<file path="src/rtl/preamble_sequencer.sv">
// rtl/preamble_sequencer.sv - PPDU prefix sequencer: streams STF, LTF and SIGNAL symbols over valid/ready.
// The SIGNAL word is built once when a request is accepted; symbols are selected from state and index.
module preamble_sequencer #(
    parameter int SYM_W = 4,
    parameter int N_STF = 10,
    parameter int N_LTF = 2,
    parameter logic [N_STF*SYM_W-1:0] STF_SEQ = 40'h0086E3B5D1,
    parameter logic [N_LTF*SYM_W-1:0] LTF_SEQ = 8'h00
) (
    input  logic             clk,
    input  logic             rst,
    input  logic             start_i,
    input  logic [3:0]       rate_i,
    input  logic [11:0]      length_i,
    output logic [SYM_W-1:0] sym_o,
    output logic [1:0]       sym_type_o,
    output logic             last_o,
    output logic             valid_o,
    input  logic             ready_i,
    output logic             busy_o,
    output logic             done_o,
    output logic             err_o
);

    localparam int N_SIG   = 24 / SYM_W;
    localparam int MAX_TL  = (N_STF > N_LTF) ? N_STF : N_LTF;
    localparam int IDX_MAX = (MAX_TL > N_SIG) ? MAX_TL : N_SIG;
    localparam int IDX_W   = (IDX_MAX > 1) ? $clog2(IDX_MAX) : 1;

    typedef enum logic [1:0] {
        IDLE = 2'd0,
        STF  = 2'd1,
        LTF  = 2'd2,
        SIG  = 2'd3
    } state_t;

    state_t           state_q, state_d;
    logic [IDX_W-1:0] idx_q, idx_d;
    logic [23:0]      sig_q, sig_d;
    logic             done_d, err_d;
    logic             handshake;

    // Bit 0 goes out first: rate, reserved, length, even parity, zero tail.
    function automatic logic [23:0] build_sig(input logic [3:0] rate, input logic [11:0] length);
        logic parity;
        parity = ^{length, rate};
        return {6'b0, parity, length, 1'b0, rate};
    endfunction

    assign handshake = valid_o && ready_i;

    always_ff @(posedge clk) begin
        if (rst) begin
            state_q <= IDLE;
            idx_q   <= '0;
            sig_q   <= '0;
            done_o  <= 1'b0;
            err_o   <= 1'b0;
        end else begin
            state_q <= state_d;
            idx_q   <= idx_d;
            sig_q   <= sig_d;
            done_o  <= done_d;
            err_o   <= err_d;
        end
    end

    always_comb begin
        state_d = state_q;
        idx_d   = idx_q;
        sig_d   = sig_q;
        done_d  = 1'b0;
        err_d   = 1'b0;
        case (state_q)
            IDLE: begin
                if (start_i) begin
                    if (length_i != 12'd0) begin
                        sig_d   = build_sig(rate_i, length_i);
                        idx_d   = '0;
                        state_d = STF;
                    end else begin
                        err_d = 1'b1;
                    end
                end
            end
            STF: begin
                if (handshake) begin
                    if (idx_q == IDX_W'(N_STF - 1)) begin
                        idx_d   = '0;
                        state_d = LTF;
                    end else begin
                        idx_d = idx_q + 1'b1;
                    end
                end
            end
            LTF: begin
                if (handshake) begin
                    if (idx_q == IDX_W'(N_LTF - 1)) begin
                        idx_d   = '0;
                        state_d = SIG;
                    end else begin
                        idx_d = idx_q + 1'b1;
                    end
                end
            end
            SIG: begin
                if (handshake) begin
                    if (idx_q == IDX_W'(N_SIG - 1)) begin
                        idx_d   = '0;
                        state_d = IDLE;
                        done_d  = 1'b1;
                    end else begin
                        idx_d = idx_q + 1'b1;
                    end
                end
            end
            default: begin
                state_d = IDLE;
                idx_d   = '0;
            end
        endcase
    end

    // Outputs depend only on registered state, so they hold during stalls.
    always_comb begin
        sym_o      = '0;
        sym_type_o = 2'd0;
        last_o     = 1'b0;
        valid_o    = 1'b0;
        busy_o     = 1'b0;
        case (state_q)
            STF: begin
                sym_o      = SYM_W'(STF_SEQ >> (SYM_W * int'(idx_q)));
                sym_type_o = 2'd0;
                valid_o    = 1'b1;
                busy_o     = 1'b1;
            end
            LTF: begin
                sym_o      = SYM_W'(LTF_SEQ >> (SYM_W * int'(idx_q)));
                sym_type_o = 2'd1;
                valid_o    = 1'b1;
                busy_o     = 1'b1;
            end
            SIG: begin
                sym_o      = SYM_W'(sig_q >> (SYM_W * int'(idx_q)));
                sym_type_o = 2'd2;
                last_o     = (idx_q == IDX_W'(N_SIG - 1));
                valid_o    = 1'b1;
                busy_o     = 1'b1;
            end
            default: begin
                sym_o = '0;
            end
        endcase
    end

endmodule

</file>
<file path="config.mk">
export PLATFORM = ihp-sg13g2
export DESIGN_NAME = preamble_sequencer
export DESIGN_NICKNAME = d
export VERILOG_FILES = /design/src/rtl/preamble_sequencer.sv
export SDC_FILE = /design/constraint.sdc
export NUM_CORES = 1
export LEC_CHECK = 0
export ABC_AREA = 1
export BUFFER_PORTS_ARGS = -buffer_cell sg13g2_buf_2
export CAP_MARGIN = 40
export CORE_AREA = 20 20 116 119
export DETAILED_ROUTE_END_ITERATION = 10
export DIE_AREA = 0 0 136 139
export PLACE_DENSITY_LB_ADDON = 0.3
export SLEW_MARGIN = 20
export SYNTH_ARGS = -nofsm -noshare
export SYNTH_HDL_FRONTEND = slang
export SYNTH_SLANG_ARGS = --single-unit
</file>
<file path="constraint.sdc">
create_clock -name clk -period 1.43 [get_ports clk]
set_input_delay 0.286 -clock clk [delete_from_list [all_inputs] [get_ports clk]]
set_output_delay 0.286 -clock clk [all_outputs]
set_load 0.01 [all_outputs]
</file>
==> metrics.md, run 1 <==
| Metric | Value |
|---|---|
| Outcome | `complete, no violations` |
| Clk slew on worst S/H paths | `0.04 ns` |
| Pins over their fanout limit | `0` |
| Post-synthesis sequential area ratio | `45.4%` |
| Routed wire length | `5.99 mm` |
| GPL Wtd Cong | `0.469` |
| Leakage power | `339 nW` |
| Via count | `1533` |
| CTS tree | `done` |
| TAP cells | `0` |
| Vias in the first global route | `1581` |
| Tot GR Track Use | `4.77%` |
| Tmin final | `1.33 ns` |
| Hpwl dp | `4.97 mm` |
| Worst-path maximum fanout | `7` |
| Synth Cell Area | `3130 um^2` |
| Area delta synth->final | `21.0%` |
| Initial core utilization | `34.7%` |
| CP Data Required Time | `1.14 ns` |
| Area of the core | `9030 um^2` |
| Layout Skew | `0.00369 ns` |
| Max Freq | `751 MHz` |
| Die H | `139 um` |
| Fin. Hold Viols | `0` |
| DRC | `0` |
| Setup WS pre-CTS | `0.0471 ns` |
| PwrDens | `732 nW/um^2` |
| TNS Setup | `0 ns` |
| Initial drt markers | `60` |
| Vias per inst | `5.14` |
| First-pass GRT wire length | `9.59 mm` |
| Syn Area/Cell | `14.0 um^2` |
| Final setup fails | `0` |
| TritonCTS Sinks | `29` |
| Share of post-route cells with drive strength above 1 | `22.1%` |
| Initial antenna violation count | `0` |
| I/O pin total | `31` |
| Buffers on Ports | `30` |
| Max Root-Sink Buffers | `2` |
| Worst setup margin | `0.0978 ns` |
| Predominant post-synthesis flop cell | `dfrbpq_1` |
| Hold Path Class | `in2reg` |
| Slew headroom | `92.9%` |
| Worst setup EP type | `output pin` |
| Synth cell types | `26` |
| Row count | `25` |
| Die W | `136 um` |
| Synth Register Bits | `29` |
| DR WL/cell | `20.1 um` |
| Setup Crit Path Kind | `reg2out` |
| Pin count of the biggest net entering global routing | `9` |
| Grt total ovfl | `0` |
| Root Buffer | `buf_4` |
| Die footprint | `18900 um^2` |
| Worst Tran Pin Value | `0.178 ns` |
| H-tree levels | `3` |
| Final worst-path cycle share | `93.2%` |
| Worst EP arrival | `1.05 ns` |
| Worst vdd ir | `10900 uV` |
| Synth Warn # | `1` |
| RSZ-0062 raised after global routing | `false` |
| CP Launch Type | `register` |
| CTS buffer count | `9` |
| ANT cells | `0` |
| Max-Cap Viols | `0` |
| DRT antenna net count | `0` |
| Layout net count | `317` |
| TritonRoute pass-1 iters | `4` |
| Synth Instances | `223` |
| Worst-Skew Late Latency | `0.22 ns` |
| Max-slew violation count | `0` |
[timing repair]
action	in CTS	in global routing
pin swaps	0	1
endpoints found under the setup margin	2	4
resized for setup	1	5
cloned	0	0
setup buffers	0	1
hold buffers	0	0
[per-stage QoR]
stage               hold WS (ns)  utilization [%]  power [mW]  area [um^2]  instances
finish                     0.223             42.0        2.77         3790        298
global route               0.208             42.0        2.94         3790        298
CTS                        0.213             41.8        2.78         3770        297
detailed placement         0.283             40.1        2.34         3620        285
global placement           0.283             40.1        2.33         3620        285
floorplan                  0.266                -        2.08         3330        251
[cell families after synthesis]
group	synth area share, %
flip-flops	45.4
AND/OR/NAND/NOR	20.5
other	0.232
AO/OA/AOI/OAI	17.3
XOR/XNOR	7.42
buffers and inverters	9.21
[final timing paths]
path,startpoint,end,slack [ns],cells past startpoint
setup reg to reg,state_q[0],register,0.16,10
hold / removal,rst,state_q[1],0.22,2
hold reg to reg,sig_q[11],sig_q[11],0.29,2
setup / recovery,idx_q[0],sym_o[2],0.1,7
[where the power goes]
part / total, mW / switching (mW) / internal [mW]
registers: 1.48 / 0.0924 / 1.39
clock network: 0.433 / 0.197 / 0.236
logic: 0.860 / 0.533 / 0.327
[layer usage]
layer / vias to the layer above / routed length [um] / global-route usage, %
Metal1: 854 / - / -
Metal2: 669 / 3600 / 13.0
Metal3: 10 / 2340 / 6.74
Metal4: 0 / 52 / 0
Metal5: - / 0 / 0
[worst max-delay path, stage by stage, from the launching register on]
cell	delay [ns]
dfrbpq_2	0.23
inv_1	0.08
nor2_2	0.12
a22oi_1	0.10
nand2_1	0.06
nand2_1	0.06
o21ai_1	0.06
buf_2	0.11
[cell usage after synthesis (all sizes together), types with 3 or more instances]
cell type	count	area share (%)
dfrbpq	29	45
nand2	29	7.4
nor4	3	1.0
inv	40	7.1
nor2	28	7.3
xnor2	14	6.5
buf	7	2.1
o21ai	24	7.0
nor2b	3	1.1
a21oi	24	7.1
nand3	4	1.2
a22oi	8	2.8
[layout by cell type (no fill, tap or decap), types with 2 or more instances in the layout]
cell type,Yosys,final
xnor2_1,14,14
nor4_1,3,3
nor2_1,21,20
nor3_2,2,2
nand2_1,23,21
inv_2,2,3
dfrbpq_1,29,27
nand3_1,4,4
inv_1,38,40
o21ai_1,24,24
nor2b_2,2,2
buf_4,0,9
nor2_2,7,8
xor2_1,2,2
tiehi,1,29
buf_1,6,12
a21oi_1,23,23
dfrbpq_2,0,2
a22oi_1,8,8
buf_2,0,30
nand2_2,6,8
[layout make-up]
cell class              instances  area (um^2)
clock buffers                   9          131
clock inverters                 3         16.3
fillers                       587         5240
inverters                      40          223
multi-input cells             146         1430
flip-flops and latches         29         1420
tie cells                      29          210
repair buffers                 42          359
(Power assumes the default switching activity.)
==> run 2, diff against run 1 <==
==> constraint.sdc (replaced) <==
create_clock -name clk -period 1.7 [get_ports clk]
set_input_delay 0.34 -clock clk [delete_from_list [all_inputs] [get_ports clk]]
set_output_delay 0.34 -clock clk [all_outputs]
set_load 0.01 [all_outputs]
==> metrics.md, run 2 (synthesis results as in run 1) <==
| Metric | Value |
|---|---|
| Outcome | `complete, no violations` |
| TNS Setup | `0 ns` |
| ANT cells | `0` |
| Clk slew on worst S/H paths | `0.04 ns` |
| Layout Skew | `0.00505 ns` |
| H-tree levels | `3` |
| Max Freq | `660 MHz` |
| CTS tree | `done` |
| Critical path's slowest cell | `dfrbpq_1` |
| Worst vdd ir | `9950 uV` |
| Fin. Hold Viols | `0` |
| Area of the core | `9030 um^2` |
| Initial core utilization | `34.7%` |
| CTS buffer count | `9` |
| CP peak stage delay | `0.24 ns` |
| Max-slew violation count | `0` |
| Setup bufs post-CTS | `0` |
| Pin count of the biggest net entering global routing | `9` |
| Max Root-Sink Buffers | `2` |
| Vias per inst | `5.15` |
| Most frequent cells in the layout | `41 x inv_1, 30 x buf_2, 29 x dfrbpq_1, 29 x tiehi, 24 x o21ai_1` |
| Hold Path Class | `in2reg` |
| Initial antenna violation count | `0` |
| Worst Tran Pin Value | `0.223 ns` |
| Setup Crit Path Kind | `reg2out` |
| Row count | `25` |
| Min-delay src | `rst` |
| First-pass GRT wire length | `9.73 mm` |
| Die W | `136 um` |
| Most frequent CP cell | `nand2_1` |
| Die footprint | `18900 um^2` |
| Worst-path maximum fanout | `6` |
| Cell depth of the worst hold path | `2` |
| Grt total ovfl | `0` |
| Initial drt markers | `74` |
| DR WL/cell | `20.4 um` |
| Buffers on Ports | `30` |
| Worst EP arrival | `1.17 ns` |
| Worst setup EP type | `output pin` |
| Cts repair resizes | `0` |
| Routed wire length | `6.02 mm` |
| Hpwl dp | `4.95 mm` |
| Most common cell after layout, fill and taps aside | `inv_1` |
| RSZ-0062 raised after global routing | `false` |
| CP Data Required Time | `1.36 ns` |
| Slew headroom | `91.1%` |
| TritonCTS Sinks | `29` |
| I/O pin total | `31` |
| Leakage power | `341 nW` |
| Layout net count | `314` |
| PwrDens | `617 nW/um^2` |
| Pins over their fanout limit | `0` |
| TritonRoute pass-1 iters | `6` |
| Vias in the first global route | `1616` |
| Worst-Skew Late Latency | `0.22 ns` |
| Sink of the worst hold path | `state_q[1]` |
| Hold buffers post-CTS | `0` |
| DRC | `0` |
| Root Buffer | `buf_4` |
| Area delta synth->final | `19.8%` |
| Final setup fails | `0` |
| Final worst-path cycle share | `89.1%` |
| Via count | `1519` |
| Die H | `139 um` |
| Max-Cap Viols | `0` |
| CP Launch Type | `register` |
| GPL Wtd Cong | `0.469` |
| R2R Path Start | `idx_q[0]` |
| CP cell instances | `inv_1 -> nor2_1 -> a22oi_1 -> nand2_1 -> nand2_1 -> o21ai_1 -> buf_2` |
| Tmin final | `1.51 ns` |
| DRT antenna net count | `0` |
| Reg2reg path depth | `9` |
| Tot GR Track Use | `4.78%` |
| TAP cells | `0` |
| Smallest hold slack | `0.280 ns` |
| Share of post-route cells with drive strength above 1 | `20.3%` |
| Worst reg2reg setup slack | `0.46 ns` |
==> run 2: per-stage QoR <==
stage / power [mW] / utilization [%] / worst slack (ns) / instances / cell area (um^2)
detailed placement: 1.96 / 39.9 / 0.294 / 283 / 3610
CTS: 2.34 / 41.6 / 0.190 / 295 / 3750
finish: 2.32 / 41.6 / 0.185 / 295 / 3750
global placement: 1.95 / 39.9 / 0.310 / 283 / 3610
global route: 2.46 / 41.6 / 0.0938 / 295 / 3750
floorplan: 1.75 / - / 0.492 / 251 / 3330
==> run 2: cell type report <==
cell class | instances | area, um^2
clock buffers | 9 | 131
clock inverters | 3 | 16.3
fillers | 587 | 5270
inverters | 40 | 221
multi-input cells | 146 | 1420
flip-flops and latches | 29 | 1420
tie cells | 29 | 210
repair buffers | 39 | 337
==> run 2: per-layer routing <==
layer | wire, um | up-vias | global-route usage [%]
Metal1 | - | 850 | -
Metal2 | 3550 | 645 | 13.0
Metal3 | 2300 | 24 | 6.76
Metal4 | 174 | 0 | 0
Metal5 | 0 | - | 0
==> run 2: critical path, delay by kind of cell, from the launching register on <==
family	cells	cell delay, ns
flops	1	0.24
simple gates	3	0.34
compound gates	2	0.17
buf+inv	2	0.22
==> run 2: worst max path at each step <==
stage                 startpoint  endpoint  slack [ns]  cells past startpoint
global placement     length_i[8]  sig_q[0]        0.31                      9
detailed placement  length_i[10]  sig_q[8]        0.29                     10
floorplan           length_i[10]  register        0.49                     13
finish                  idx_q[1]  sym_o[2]        0.19                      7
global route            idx_q[1]  sym_o[2]        0.09                      7
CTS                     idx_q[1]  sym_o[2]        0.19                      7
==> run 2: power by group <==
part | switching, mW | internal [mW]
Sequential | 0.0732 | 1.16
Clock | 0.168 | 0.198
Combinational | 0.448 | 0.266
==> run 3, diff against run 2 <==
--- a/config.mk
+++ b/config.mk
@@ -7,11 +7,12 @@
 export LEC_CHECK = 0
 export ABC_AREA = 1
 export BUFFER_PORTS_ARGS = -buffer_cell sg13g2_buf_2
-export CAP_MARGIN = 40
 export CORE_AREA = 20 20 116 119
 export DETAILED_ROUTE_END_ITERATION = 10
 export DIE_AREA = 0 0 136 139
+export GPL_ROUTABILITY_DRIVEN = 0
 export PLACE_DENSITY_LB_ADDON = 0.3
+export RECOVER_POWER = 50
 export SLEW_MARGIN = 20
 export SYNTH_ARGS = -nofsm -noshare
 export SYNTH_HDL_FRONTEND = slang
==> metrics.md, run 3 (synthesis results as in run 1) <==
| Metric | Value |
|---|---|
| Outcome | `complete, no violations` |
| End point of the critical path | `sym_o[3]` |
| Finished Core Util | `41.1%` |
| Root Buffer | `buf_4` |
| Final setup fails | `0` |
| I/O pin total | `31` |
| Via count | `1500` |
| Max Root-Sink Buffers | `2` |
| Fin. Hold Viols | `0` |
| Worst-path maximum fanout | `6` |
| Setup Crit Path Kind | `reg2out` |
| CTS buffer count | `9` |
| CTS tree | `done` |
| Layout Skew | `0.00488 ns` |
| Buffers on Ports | `30` |
| TNS Setup | `0 ns` |
| Reg2reg path depth | `10` |
| Worst Setup SP | `idx_q[1]` |
| Cts repair resizes | `0` |
| Die footprint | `18900 um^2` |
| Share of post-route cells with drive strength above 1 | `15.6%` |
| TAP cells | `0` |
| Clk slew on worst S/H paths | `0.04 ns` |
| H-tree levels | `3` |
| Die H | `139 um` |
| DRT antenna net count | `0` |
| Max-Cap Viols | `0` |
| Worst Tran Pin Value | `0.221 ns` |
| Die W | `136 um` |
| Area delta synth->final | `18.5%` |
| Layout net count | `314` |
| PwrDens | `616 nW/um^2` |
| Hold buffers post-CTS | `0` |
| CP Data Required Time | `1.36 ns` |
| RSZ-0062 raised after global routing | `false` |
| Grt total ovfl | `0` |
| Tmin final | `1.50 ns` |
| Max-slew violation count | `0` |
| Setup bufs post-CTS | `0` |
| TritonRoute pass-1 iters | `6` |
| Total power | `2.29 mW` |
| Most common cell after layout, fill and taps aside | `inv_1` |
| FILL cells | `599` |
| Final worst-path cycle share | `88.5%` |
| ANT cells | `0` |
| Row count | `25` |
| CP Launch Type | `register` |
| Worst setup EP type | `output pin` |
| Initial core utilization | `34.7%` |
| Worst-Skew Late Latency | `0.22 ns` |
| Vias per inst | `5.08` |
| DRC | `0` |
| Vias in the first global route | `1616` |
| Worst EP arrival | `1.16 ns` |
| DR WL/cell | `20.3 um` |
| Routed wire length | `5.99 mm` |
| Pins over their fanout limit | `0` |
| Pin count of the biggest net entering global routing | `9` |
| TritonCTS Sinks | `29` |
| Initial drt markers | `81` |
| Tot GR Track Use | `4.78%` |
| Leakage power | `341 nW` |
| Worst reg2reg setup slack | `0.39 ns` |
| R2R Path Start | `state_q[0]` |
| Area of the core | `9030 um^2` |
| First-pass GRT wire length | `9.73 mm` |
| Hold Path Class | `in2reg` |
| Most frequent cells in the layout | `42 x inv_1, 29 x dfrbpq_1, 29 x tiehi` |
| Worst vdd ir | `10500 uV` |
| Max Freq | `664 MHz` |
| Initial antenna violation count | `0` |
| Hpwl dp | `4.95 mm` |
| Slew headroom | `91.2%` |
==> run 3: cell count changes in the layout (fill, tap and decap cells not counted) <==
cell	previous run	this run
inv_2	2	1
a21oi_1	23	24
nor2_1	21	24
buf_1	9	15
inv_1	41	42
nor2_2	7	4
nor2b_1	1	2
a21oi_2	1	0
buf_2	30	24
nor2b_2	2	1
nand2_1	23	25
nand2_2	6	4
==> run 3: per-stage QoR <==
step	area (um^2)	setup WS, ns	std cells	hold slack (ns)
floorplan	3330	0.492	251	0.266
CTS	3750	0.190	295	0.273
global route	3710	0.0938	295	0.267
detailed placement	3610	0.294	283	0.279
finish	3710	0.195	295	0.278
global placement	3610	0.310	283	0.279
==> run 3: worst min-delay path by stage <==
stage	from	to	slack, ns	cells after the start
final	rst	state_q[1]	0.28	2
after global placement	sig_q[11]	sig_q[11]	0.28	2
after floorplan	sig_q[16]	sig_q[16]	0.27	2
after CTS	rst	state_q[1]	0.27	2
after detailed placement	sig_q[10]	sig_q[10]	0.28	2
after global routing	rst	state_q[1]	0.27	2
==> run 3: report_power, final <==
| group | total, mW | switching, mW | internal (mW) |
|---|---|---|---|
| Combinational | 0.688 | 0.438 | 0.250 |
| Sequential | 1.24 | 0.0731 | 1.16 |
| Clock | 0.364 | 0.165 | 0.198 |
| Total | 2.29 | 0.676 | 1.61 |
==> run 3: cell type report <==
| class | count | area, um^2 | share of cell area, % |
|---|---|---|---|
| sequential | 29 | 1420 | 38.3 |
| multi-input combinational | 146 | 1390 | 37.4 |
| timing repair buffer | 39 | 327 | 8.80 |
| inverter | 40 | 220 | 5.91 |
| tie | 29 | 210 | 5.67 |
| clock buffer | 9 | 131 | 3.52 |
| clock inverter | 3 | 16.3 | 0.440 |
==> run 3: worst max-delay path, stage by stage, from the launching register on <==
cell and delay, ns:
dfrbpq_1 0.24, inv_1 0.10, nor2_1 0.21, a22oi_1 0.12
nand2_1 0.06, nand2_1 0.05, o21ai_1 0.06, buf_2 0.11
==> run 3: layer usage <==
metal | vias to the layer above | GRT usage, % | wire [um]
Metal1 | 851 | - | -
Metal2 | 624 | 13.0 | 3480
Metal3 | 23 | 6.76 | 2290
Metal4 | 2 | 0 | 187
Metal5 | - | 0 | 23
